<file path="src/rtl/host_matcher_pkg.sv">
// host_matcher_pkg: shared host table widths and FSM state encoding
package host_matcher_pkg;
    localparam int HOST_ADDR_WIDTH  = 8;
    localparam int VALUE_DATA_WIDTH = 72;
    localparam int VALUE_SIZE       = 8;
    localparam logic [1:0] IDLE = 2'd0;
    localparam logic [1:0] SCAN = 2'd1;
    localparam logic [1:0] LAST = 2'd2;
    localparam logic [1:0] DONE = 2'd3;
endpackage

</file>
<file path="src/rtl/host_matcher.sv">
// host_matcher: linear scan of a registered-read host table for the lowest entry equal to a key
module host_matcher
    import host_matcher_pkg::*;
#(
    parameter int ADDR_WIDTH = HOST_ADDR_WIDTH,
    parameter int DATA_WIDTH = VALUE_DATA_WIDTH + VALUE_SIZE
) (
    input  logic                  clk,
    input  logic                  reset_n,
    input  logic                  key_valid,
    input  logic [DATA_WIDTH-1:0] key_data,
    output logic                  key_ready,
    output logic [ADDR_WIDTH-1:0] ram_addr,
    input  logic [DATA_WIDTH-1:0] ram_q,
    output logic                  match_valid,
    output logic                  match_hit,
    output logic [ADDR_WIDTH-1:0] match_index,
    input  logic                  match_ready
);
    localparam logic [ADDR_WIDTH-1:0] LAST_ADDR = {ADDR_WIDTH{1'b1}};
    localparam logic [ADDR_WIDTH-1:0] ONE = {{(ADDR_WIDTH-1){1'b0}}, 1'b1};
    logic [1:0]            state;
    logic [ADDR_WIDTH-1:0] cnt;
    logic [DATA_WIDTH-1:0] key_reg;
    logic                  eq;
    assign eq          = ram_q == key_reg;
    assign key_ready   = state == IDLE;
    assign match_valid = state == DONE;
    assign ram_addr    = state == SCAN ? cnt : '0;
    // ram_q lags the address by one cycle, so cnt==0 in SCAN marks the first cycle with nothing to compare
    always_ff @(posedge clk or negedge reset_n) begin
        if (!reset_n) begin
            state       <= IDLE;
            cnt         <= '0;
            key_reg     <= '0;
            match_hit   <= 1'b0;
            match_index <= '0;
        end else begin
            case (state)
                IDLE: if (key_valid) begin
                    key_reg     <= key_data;
                    cnt         <= '0;
                    match_hit   <= 1'b0;
                    match_index <= '0;
                    state       <= SCAN;
                end
                SCAN: begin
                    cnt <= cnt + ONE;
                    if (cnt != '0 && eq) begin
                        match_hit   <= 1'b1;
                        match_index <= cnt - ONE;
                        state       <= DONE;
                    end else if (cnt == LAST_ADDR) begin
                        state <= LAST;
                    end
                end
                LAST: begin
                    match_hit   <= eq;
                    match_index <= eq ? LAST_ADDR : '0;
                    state       <= DONE;
                end
                default: if (match_ready) state <= IDLE;
            endcase
        end
    end
endmodule

</file>
<file path="config.mk">
export PLATFORM = asap7
export DESIGN_NAME = host_matcher
export DESIGN_NICKNAME = d
export VERILOG_FILES = /design/src/rtl/host_matcher_pkg.sv /design/src/rtl/host_matcher.sv
export SDC_FILE = /design/constraint.sdc
export NUM_CORES = 1
export LEC_CHECK = 0
export BUFFER_PORTS_ARGS = -buffer_cell BUFx3_ASAP7_75t_R
export CAP_MARGIN = 30
export CELL_PAD_IN_SITES_DETAIL_PLACEMENT = 0
export CELL_PAD_IN_SITES_GLOBAL_PLACEMENT = 1
export CORE_MARGIN = 1
export CORE_UTILIZATION = 30
export CORNER = TC
export CTS_BUF_LIST = BUFx2_ASAP7_75t_R BUFx4_ASAP7_75t_R BUFx8_ASAP7_75t_R
export DETAILED_ROUTE_END_ITERATION = 6
export PLACE_DENSITY = 0.69
export SYNTH_ARGS = -nofsm -noshare
export SYNTH_HDL_FRONTEND = slang
export SYNTH_SLANG_ARGS = --single-unit
</file>
<file path="constraint.sdc">
# times in ps, capacitances in fF
create_clock -name clk -period 350 [get_ports clk]
set_input_delay 70 -clock clk [delete_from_list [all_inputs] [get_ports clk]]
set_output_delay 70 -clock clk [all_outputs]
set_load 1 [all_outputs]
</file>
; ---- Word-level counts from Yosys, hierarchy flattened
; Index checks and enable logic that the tools add are counted.
[totals]
register_bits = 99
in_bits = 164
out_inout_bits = 19
word_cells = 39
[op_classes]
n_addsub = 2
n_eq_ne = 8
muxes = 14
reduce_logical = 10
[op_table]
columns = cell, count
row1 = $eq A80 B80 Y1, 1
row2 = $mux W8, 4
row3 = $pmux W8 S3, 1
row4 = $pmux W8 S2, 1
row5 = $add A8 B1 Y8 const B, 1
row6 = $eq A8 B8 Y1 const B, 1
row7 = $mux W2, 4
row8 = $reduce_bool A8 Y1, 1
row9 = $sub A8 B1 Y8 const B, 1
row10 = $pmux W2 S3, 1
row11 = $reduce_and A3 Y1, 2
row12 = $eq A2 B2 Y1 const B, 2
row13 = $reduce_and A2 Y1, 2
row14 = $reduce_bool A4 Y1, 1
row15 = $ne A3 B1 Y1 const B, 1
row16 = $pmux W1 S3, 1
row17 = $reduce_bool A3 Y1, 1
row18 = $eq A2 B1 Y1 const B, 1
row19 = $logic_not A2 Y1, 1
row20 = $mux W1, 2
row21 = $ne A2 B1 Y1 const B, 1
row22 = $ne A2 B2 Y1 const B, 1
row23 = $reduce_bool A2 Y1, 1
row24 = $logic_and A1 B1 Y1, 1

; ---- Depth between registers and ports, before layout
; Gate-level depths: netlist (run 1).
[logic_depth]
depth_word = 4
ltp_mapped = 8
depth_no_buf = 6

; ---- Worst setup path before layout (run 1)
; No wires, ideal clock.
[synth_path]
path_type = reg-to-reg
startpoint = register cnt[2]
endpoint = register match_index[0]
setup_ps = 20.1
arrival_ps = 299.9
required_ps = 329.9
slack_ps = 30.0
stages_incl_launch_ff = 8
path_buffers = 1
synth_period_minus_slack_ps = 320.0
cell_sequence = DFFASRHQNx1 -> AND5x2 -> AND3x4 -> NAND2x2 -> AND5x1 -> BUFx6f -> AOI21x1 -> OA31x2
[synth_between]
elab_chain_len = 4
[synth_rtl]
columns = item, line
row1 = from (decl), host_matcher.sv:23  ; logic [ADDR_WIDTH-1:0] cnt;
row2 = from (signal assigned), host_matcher.sv:48  ; cnt <= cnt + ONE;
row3 = $reduce_bool A8 Y1, host_matcher.sv:49  ; if (cnt != '0 && eq) begin
row4 = $logic_and A1 B1 Y1, host_matcher.sv:49
row5 = $ne A2 B1 Y1 (no line), -
row6 = $reduce_and A3 Y1 (no line), -
row7 = to (signal assigned), host_matcher.sv:51  ; match_index <= cnt - ONE;
row8 = to (signal assigned), host_matcher.sv:59  ; match_index <= eq ? LAST_ADDR : '0;
row9 = to (decl), host_matcher.sv:17  ; output logic [ADDR_WIDTH-1:0] match_index,
; No other way between the ends.
; A chain may end at the register's enable or synchronous reset.

; ---- Final worst setup path (run 1)
[layout_path]
startpoint = register key_reg[38]
endpoint = register match_index[5]
[layout_between]
elab_chain_len = 4
word_cells_on_any_way = 6
cone_classes = eq/ne: 2 / mux: 2 / reduce/logical: 2
[layout_rtl]
columns = item, line
row1 = from (decl), host_matcher.sv:24  ; logic [DATA_WIDTH-1:0] key_reg;
row2 = from (signal assigned), host_matcher.sv:41  ; key_reg <= key_data;
row3 = $eq A80 B80 Y1 *, host_matcher.sv:26  ; assign eq = ram_q == key_reg;
row4 = $logic_and A1 B1 Y1, host_matcher.sv:49
row5 = $ne A2 B1 Y1 (no line), -
row6 = $reduce_and A3 Y1 (no line), -
; Mark *: on every way between the ends. The rest lies on a longest branch, timed or not.

==> impl_metrics.json, run 1 <==
{
  "final_layout_size_suffix_gt1_share_pct": 41.05,
  "final-hold-violation-count": 0,
  "dr.first_iter.drc_count": 173,
  "yosys_warnings": 1,
  "finalSetupTns_ps": 0,
  "layout.core_utilization_pct": 40.07,
  "synth_top_area_cell": "DFFASRHQNx1",
  "clock_latency_ps": 70,
  "via_per_inst": 6.310,
  "die_height_um": 18.79,
  "num_io_pins": 183,
  "detailed_routing_iterations_pass_1": 2,
  "buffer_ports.inserted": 182,
  "cts.reportedPaths.clkPinSlew_ps": 36,
  "clock_skew_ps": 6.485,
  "die_w_um": 18.79,
  "netlist-cell-type-count": 34,
  "cp_data_required_time_ps": 402,
  "synth_top_area_share_pct": 44.37,
  "timing.hold.worst.class": "in2async",
  "finalCritPeriodShare_pct": 97.70,
  "status": "complete, no violations",
  "rsz0062_at_grt": "false",
  "max_freq_mhz": 2924,
  "grt_overflow": 0,
  "setup_viol": 0,
  "wl_per_cell_um": 2.191,
  "synth_top_flop_cell": "DFFASRHQNx1",
  "postCtsHoldBufs": 0,
  "cts_bufs_inserted": 9,
  "async_flop_share_pct": 100.0,
  "finish.net_count": 975,
  "htree_depth": 3,
  "areaGrowthSynthToFinish_pct": 30.63,
  "cp_data_arrival_time_ps": 394,
  "via_count": 5919,
  "timing.critical_path.fanout_max": 9,
  "vias_in_the_first_global_route": 5813,
  "synth_area_leaders": "DFFASRHQNx1, XOR2x2, AO21x1",
  "post_cts.resized_instances": 0,
  "std_cell_rows": 61,
  "worst_ir_drop_vdd_mv": 2.122,
  "floorplan.initialDensity_pct": 30.68,
  "fp.dieArea_um2": 353.1,
  "maxCapViolations": 0,
  "grt_pass1_wl_um": 3059,
  "wirelength_um": 2055,
  "netlist_area_um2": 84.58,
  "drc": 0,
  "numPlacedInstances": 922,
  "worst-slew-pin-transition_ps": 148.0,
  "cts_tree": "built",
  "timing.slew.headroom_pct": 53.76,
  "synth.ff_latch_count": 99,
  "finalMaxSlewViolations": 0,
  "cts_root_buf": "BUFx4",
  "layout_min_cycle_time_ps": 341.9,
  "largest_register_ffs": 80,
  "crit_path_end_kind": "flop",
  "global_placer_s_final_weighted_congestion": 0.5595,
  "power.static_leakage_nw": 76.34,
  "startpoint_to_endpoint_class_of_the_critical_path": "reg2reg",
  "crit-reg2reg-capture": "match_index[5]$_DFFE_PN0P_",
  "core_um2": 275.7,
  "antenna_cells": 0,
  "groute.usage.overall_pct": 7.214,
  "cts_max_path_buffers": 2,
  "postCtsSetupRepairBufs": 0,
  "reg2regPathDepth": 7,
  "yosysSeqAreaShare_pct": 44.37,
  "layout.cells.non_filler": 938,
  "cp-start-kind": "flop",
  "detail-route-antenna-nets": 0,
  "placed_wire_length_estimate_um": 1677,
  "r2r-start": "key_reg[38]$_DFFE_PN0P_",
  "hold-worst-slack_ps": 1.106,
  "grt_start_max_net_pins": 93,
  "clock_sink_total": 99,
  "power-per-cell-area_nw_per_um2": 8504,
  "synthCells": 532,
  "worst-r2r-setup-slack_ps": 8,
  "synth_area_per_inst_um2": 0.1590
}
## how the worst max path moves through the flow
stage	startpoint	to	slack, ps
floorplan	cnt[2]$_DFFE_PN0P_	match_index[0]$_DFFE_PN0P_	30
global placement	ram_q[33]	match_index[2]$_DFFE_PN0P_	3
detailed placement	ram_q[33]	match_index[3]$_DFFE_PN0P_	2
CTS	key_reg[38]$_DFFE_PN0P_	match_index[3]$_DFFE_PN0P_	9
global route	key_reg[38]$_DFFE_PN0P_	match_index[3]$_DFFE_PN0P_	2
finish	key_reg[38]$_DFFE_PN0P_	match_index[5]$_DFFE_PN0P_	8
## worst max-delay path: stages (launching register included)
cell and delay [ps]:
DFFASRHQNx1 74, XOR2x2 41, AND4x1 30, AND5x1 44
AND4x1 40, AND4x1 39, BUFx6f 25, OA31x2 28
## per-stage QoR
stage	worst slack (ps)	power [mW]	area [um^2]
floorplan	30.01	0.6413	88.87
finish	8.051	0.9396	110.5
global placement	3.336	0.7513	108.1
global route	2.185	0.9754	110.5
detailed placement	1.615	0.7533	108.1
CTS	9.455	0.9483	110.5
## logic make-up after synthesis
| group | count (synthesis) | synth area share [%] |
|---|---|---|
| AND/OR/NAND/NOR | 176 | 19.77 |
| AO/OA/AOI/OAI | 126 | 16.62 |
| flip-flops | 99 | 44.37 |
| XOR/XNOR | 80 | 15.29 |
| buffers and inverters | 50 | 3.896 |
| other | 1 | 0.05172 |
## cells in the final DEF (no fill, tap or decap), drive strengths merged, types with 12 or more instances in the layout
cell	Yosys	layout
AND3	19	19
DFFASRHQN	99	99
BUF	28	207
AND5	12	12
NOR2	88	88
XOR2	80	80
TIEHI	1	99
INV	22	26
AO21	90	90
AND4	36	36
## per-layer routing
| layer | track usage [%] | wire length, um | vias up |
|---|---|---|---|
| M1 | - | - | 2284 |
| M2 | 14.32 | 734 | 3202 |
| M3 | 13.59 | 925 | 330 |
| M4 | 4.041 | 231 | 103 |
| M5 | 3.946 | 164 | 0 |
| M6 | 0 | 0 | 0 |
| M7 | 0 | 0 | - |
## cell type report
cell class                      count  area [um^2]
Multi-Input combinational cell    382        43.71
Tie cell                           99        4.330
Timing Repair Buffer              198        18.02
Fill cell                        1419        165.2
Tap cell                          122        3.558
Inverter                           22       0.9623
Sequential cell                    99        37.53
Clock inverter                      7        1.458
Clock buffer                        9       0.9185
## synthesized netlist by cell type, types with 2 or more instances
cell type    number
DFFASRHQNx1      99
AO21x1           90
NOR2x1           88
XOR2x2           73
AND4x1           35
BUFx2            22
INVx1            22
AND3x1           17
AND5x1           11
AND2x2           10
AO211x2          10
OA21x2            9
OA31x2            9
XOR2x1            7
OR3x1             4
BUFx4f            3
AOI21x1           2
BUFx6f            2
NAND2x1           2
OA211x2           2
OAI21x1           2
## power breakdown
part | internal (mW) | switching [mW] | total [mW]
Clock | 0.0622 | 0.136 | 0.198
Sequential | 0.342 | 0.0450 | 0.387
Combinational | 0.217 | 0.138 | 0.355
Note: power is estimated with default switching activity, not from simulation.
==> run 2: changes to the inputs <==
- CTS_CLUSTER_SIZE: default -> 20
- clock period: 350 -> 340 ps (I/O delays scaled with it)
==> run 2 against run 1 <==
Against the previous run: clock power is 7% higher; total power is 4.0% higher; combinational power is 4% higher; non-clock buffer count is 13 higher; worst hold slack better by 7.2 ps; cell count is 1.4% higher; first-iteration DRC count is 34% lower.
==> impl_metrics.json, run 2 (synthesis results as in run 1) <==
{
  "crit_path_start": "key_reg[23]$_DFFE_PN0P_",
  "reg2regPathDepth": 7,
  "status": "complete, no violations",
  "cts_bufs_inserted": 9,
  "cp_data_arrival_time_ps": 389,
  "global_placer_s_final_weighted_congestion": 0.5402,
  "grt_start_max_net_pins": 42,
  "hold_start": "key_data[38]",
  "worstHoldPathCells": 2,
  "cp_data_required_time_ps": 393,
  "min_to": "key_reg[38]$_DFFE_PN0P_",
  "clock_skew_ps": 6.708,
  "rsz0062_at_grt": "true",
  "wl_per_cell_um": 2.166,
  "placed_wire_length_estimate_um": 1711,
  "grt_pass1_wl_um": 3099,
  "cts_max_path_buffers": 2,
  "htree_depth": 3,
  "hold-worst-slack_ps": 8.278,
  "groute.usage.overall_pct": 7.260,
  "max_freq_mhz": 2973,
  "cp-start-kind": "flop",
  "via_count": 5992,
  "grt_overflow": 0,
  "worst-slew-pin-transition_ps": 121.9,
  "layout_min_cycle_time_ps": 336.4,
  "num_io_pins": 183,
  "cts_root_buf": "BUFx4",
  "die_w_um": 18.79,
  "layout.filler_cells": 1414,
  "floorplan.initialDensity_pct": 30.68,
  "final-hold-violation-count": 0,
  "final_cell_mix": "BUFx3, DFFASRHQNx1, TIEHIx1, AO21x1, NOR2x1",
  "worst-r2r-setup-slack_ps": 4,
  "cts.reportedPaths.clkPinSlew_ps": 37,
  "finalSetupTns_ps": 0,
  "clock_sink_total": 99,
  "setup_viol": 0,
  "placement.cell_area_um2": 108.3,
  "power.static_leakage_nw": 78.09,
  "antenna_cells": 0,
  "maxCapViolations": 0,
  "r2r-start": "key_reg[23]$_DFFE_PN0P_",
  "detail-route-antenna-nets": 0,
  "final_common_cell": "BUFx3",
  "finalCritPeriodShare_pct": 98.94,
  "finish.net_count": 988,
  "wirelength_um": 2060,
  "final_layout_size_suffix_gt1_share_pct": 41.98,
  "crit_path_end_kind": "flop",
  "power-per-cell-area_nw_per_um2": 8747,
  "std_cell_rows": 61,
  "crit-reg2reg-capture": "match_index[5]$_DFFE_PN0P_",
  "fp.dieArea_um2": 353.1,
  "post_cts.resized_instances": 0,
  "timing.critical_path.fanout_max": 9,
  "layout.cell_area.non_filler_um2": 111.8,
  "vias_in_the_first_global_route": 5946,
  "finalMaxSlewViolations": 0,
  "startpoint_to_endpoint_class_of_the_critical_path": "reg2reg",
  "core_um2": 275.7,
  "via_per_inst": 6.301,
  "timing.hold.worst.class": "in2reg",
  "dr.first_iter.drc_count": 115,
  "worst_ir_drop_vdd_mv": 2.518,
  "areaGrowthSynthToFinish_pct": 32.13,
  "timing.slew.headroom_pct": 61.90,
  "buffer_ports.inserted": 182,
  "largest_register_ffs": 80,
  "drc": 0,
  "clock_latency_ps": 71,
  "cts_tree": "built",
  "die_height_um": 18.79,
  "detailed_routing_iterations_pass_1": 4
}
-- run 2: through the flow --
stage | setup WS [ps] | power [mW] | util (%) | instances
6_report | 3.595 | 0.9776 | 40.53 | 951
5_1_grt | -7.037 | 1.015 | 40.53 | 951
4_1_cts | 0.1310 | 0.9828 | 40.25 | 942
3_5_place_dp | -5.535 | 0.7757 | 39.30 | 926
3_3_place_gp | -4.240 | 0.7745 | 39.30 | 926
2_1_floorplan | 20.01 | 0.6601 | - | 630
-- run 2: worst max-delay path by stage --
stage	cells after the start	end	slack [ps]
2_1_floorplan	7	match_index[0]$_DFFE_PN0P_	20
3_3_place_gp	8	match_index[2]$_DFFE_PN0P_	-4
3_5_place_dp	8	match_index[5]$_DFFE_PN0P_	-6
4_1_cts	4	ram_addr[0]	0.1
5_1_grt	7	match_index[5]$_DFFE_PN0P_	-7
6_report	7	match_index[5]$_DFFE_PN0P_	4
-- run 2: critical path, cell delays in order, from the launching register on --
cell         delay, ps
DFFASRHQNx1         74
XOR2x2              40
AND4x1              30
AND5x1              42
AND4x1              39
AND4x1              37
BUFx6f              24
OA31x2              29
-- run 2: cell type report --
class                   instances  area, um^2  area share (%)
multi-input cells             382       43.71           39.11
repair buffers                211       19.03           17.03
well taps                     122       3.558           3.183
clock buffers                   9      0.9185          0.8219
tie cells                      99       4.330           3.875
flip-flops and latches         99       37.53           33.58
clock inverters                 7       1.720           1.539
inverters                      22      0.9623          0.8611
-- run 2: power by group --
group	leakage [nW]	internal, mW	switching [mW]
Sequential	17.6	0.351	0.0462
Combinational	58.2	0.226	0.142
Clock	2.29	0.0661	0.145
-- run 2: what timing repair did --
item                                    CTS  global route
hold buffers                              0             1
setup buffers                             0             8
hold endpoints to repair                  0             3
endpoints found under the setup margin    0            17
-- run 2: routing by layer --
metal	GRT usage, %	share of wire (%)	routed length (um)
M7	0	0	0
M6	0	0	0
M5	3.922	8.2	168
M4	3.298	11	222
M3	13.49	45	921
M2	15.39	36	748
==> run 3: changes to the inputs <==
- CORE_UTILIZATION: 30 -> 40
- PLACE_DENSITY: 0.69 -> 0.85
==> run 3 against run 2 <==
Against the previous run: global-route usage increased by 1.3 points; setup slack better by 0.73 ps; first-iteration DRC count fell by 2.6%; cell count fell by 2.1%; register-to-register slack barely moved; via count is 1.2% lower; sequential cell count did not move; clock power is 4% lower; utilization is 13 points higher; clock skew decreased by 0.44 ps; critical path type unchanged; largest cell class unchanged; highest routed layer unchanged.
==> impl_metrics.json, run 3 (synthesis results as in run 1) <==
{
  "die_height_um": 16.54,
  "startpoint_to_endpoint_class_of_the_critical_path": "reg2reg",
  "clock_skew_ps": 6.268,
  "num_io_pins": 183,
  "pwr-share-comb_pct": 37.9,
  "layout.filler_cells": 1064,
  "detailed_routing_iterations_pass_1": 4,
  "via_count": 5921,
  "finalMaxSlewViolations": 0,
  "finish.net_count": 984,
  "worst_ir_drop_vdd_mv": 2.370,
  "largest_register_ffs": 80,
  "groute.usage.overall_pct": 8.565,
  "finalSetupTns_ps": 0,
  "cts.reportedPaths.clkPinSlew_ps": 35,
  "htree_depth": 3,
  "final-hold-violation-count": 0,
  "antenna_cells": 0,
  "max_stage_delay_ps": 74,
  "core_um2": 207.1,
  "dr.first_iter.drc_count": 112,
  "clock_latency_ps": 70,
  "max_freq_mhz": 2979,
  "cp_common_cell": "AND4x1",
  "layout.cells.non_filler": 931,
  "share_seq_of_total_power_pct": 41.1,
  "cts_bufs_inserted": 9,
  "total_switching_power_mw": 0.3264,
  "layout_min_cycle_time_ps": 335.7,
  "buffer_ports.inserted": 182,
  "detail-route-antenna-nets": 0,
  "areaGrowthSynthToFinish_pct": 30.77,
  "wirelength_um": 1918,
  "clock_sink_total": 99,
  "grt_pass1_wl_um": 2973,
  "post_cts.resized_instances": 0,
  "rsz0062_at_grt": "true",
  "timing.slew.headroom_pct": 65.61,
  "final_common_cell": "BUFx3",
  "power.static_leakage_nw": 77.02,
  "wl_per_cell_um": 2.060,
  "crit_path_end_kind": "flop",
  "cts_max_path_buffers": 2,
  "global_placer_s_final_weighted_congestion": 0.5529,
  "cp_data_arrival_time_ps": 388,
  "seqCellArea_um2": 37.53,
  "final_cell_mix": "BUFx3, DFFASRHQNx1, TIEHIx1, AO21x1, NOR2x1",
  "grt_overflow": 0,
  "placed_wire_length_estimate_um": 1556,
  "cts_tree": "built",
  "crit_buf_inv": 1,
  "status": "complete, no violations",
  "grt_start_max_net_pins": 63,
  "power-per-cell-area_nw_per_um2": 8749,
  "die_w_um": 16.54,
  "layout.core_utilization_pct": 53.41,
  "slowest_stage": "DFFASRHQNx1",
  "fp.dieArea_um2": 273.6,
  "floorplan.initialDensity_pct": 40.84,
  "cp-start-kind": "flop",
  "std_cell_rows": 53,
  "worst-slew-pin-transition_ps": 110.0,
  "final_layout_size_suffix_gt1_share_pct": 41.70,
  "finalCritPeriodShare_pct": 98.73,
  "vias_in_the_first_global_route": 5880,
  "post-place-ws_ps": -3.414,
  "numPlacedInstances": 907,
  "crit_family": "simple AND/OR/NAND/NOR gates",
  "maxCapViolations": 0,
  "via_per_inst": 6.360,
  "timing.hold.worst.class": "in2reg",
  "timing.critical_path.fanout_max": 9,
  "cts_root_buf": "BUFx4",
  "setup_viol": 0,
  "cp_data_required_time_ps": 392,
  "p_int_mw": 0.6412,
  "multi_input_area_um2": 43.71,
  "switching_share_pct": 33.73,
  "drc": 0,
  "final_setup_slack_of_the_worst_path_ps": 4.327,
  "hold-worst-slack_ps": 10.03,
  "timing.critical_path.cells": "XOR2x2 > AND4x1 > AND5x1 > AND4x1 > AND4x1 > BUFx6f > OA31x2",
  "clock_power_share_pct": 21.0
}
==> run 3: changes by cell type in the layout (fill, tap and decap cells not counted), sizes merged <==
cell / previous run / this run
BUF: 220 / 216
CKINVDC: 4 / 3
INV: 25 / 26
==> run 3: final timing paths <==
check	endpoint	start	slack, ps	depth (start not counted)
min	key_reg[53]$_DFFE_PN0P_	key_data[53]	10	2
max in group asynchronous	key_reg[11]$_DFFE_PN0P_	reset_n	235	3
max reg2reg	match_index[2]$_DFFE_PN0P_	key_reg[53]$_DFFE_PN0P_	4	7
min in group asynchronous	key_reg[63]$_DFFE_PN0P_	reset_n	15	2
min reg2reg	cnt[5]$_DFFE_PN0P_	cnt[5]$_DFFE_PN0P_	71	1
max	match_index[2]$_DFFE_PN0P_	key_reg[53]$_DFFE_PN0P_	4	7
==> run 3: final cells by class <==
class                           instances  share of cell area [%]
Multi-Input combinational cell        382                   39.52
Sequential cell                        99                   33.93
Timing Repair Buffer                  207                   16.83
Tie cell                               99                   3.915
Tap cell                              106                   2.795
Clock inverter                          7                   1.305
Inverter                               22                  0.8700
Clock buffer                            9                  0.8305
==> run 3: power by group through the flow <==
stage / logic [mW] / registers, mW / clock network (mW)
after detailed placement: 0.364 / 0.408 / 0
after global routing: 0.384 / 0.401 / 0.216
after CTS: 0.365 / 0.399 / 0.207
final: 0.367 / 0.398 / 0.203
after floorplan: 0.252 / 0.408 / 0
after global placement: 0.363 / 0.407 / 0
==> run 3: metrics by stage <==
step	instance area, um^2	total power [mW]
2_1_floorplan	88.87	0.6601
3_3_place_gp	107.6	0.7699
3_5_place_dp	107.6	0.7719
4_1_cts	109.9	0.9711
5_1_grt	110.6	1.002
6_report	110.6	0.9676
==> run 3: repair_timing <==
item / 4_1_cts / 5_1_grt
hold buffers: 0 / 1
hold endpoints to repair: 0 / 2
setup buffers: 0 / 7
endpoints found under the setup margin: 0 / 15
==> run 3: metal layers <==
metal / up-vias / part of all wire (%) / routed length [um] / global-route usage, %
M2: 3148 / 35 / 680 / 17.85
M5: 0 / 6.4 / 123 / 4.107
M7: - / 0 / 0 / 0
M1: 2303 / - / - / -
M6: 0 / 0 / 0 / 0
M3: 379 / 45 / 864 / 15.71
M4: 91 / 13 / 249 / 4.910
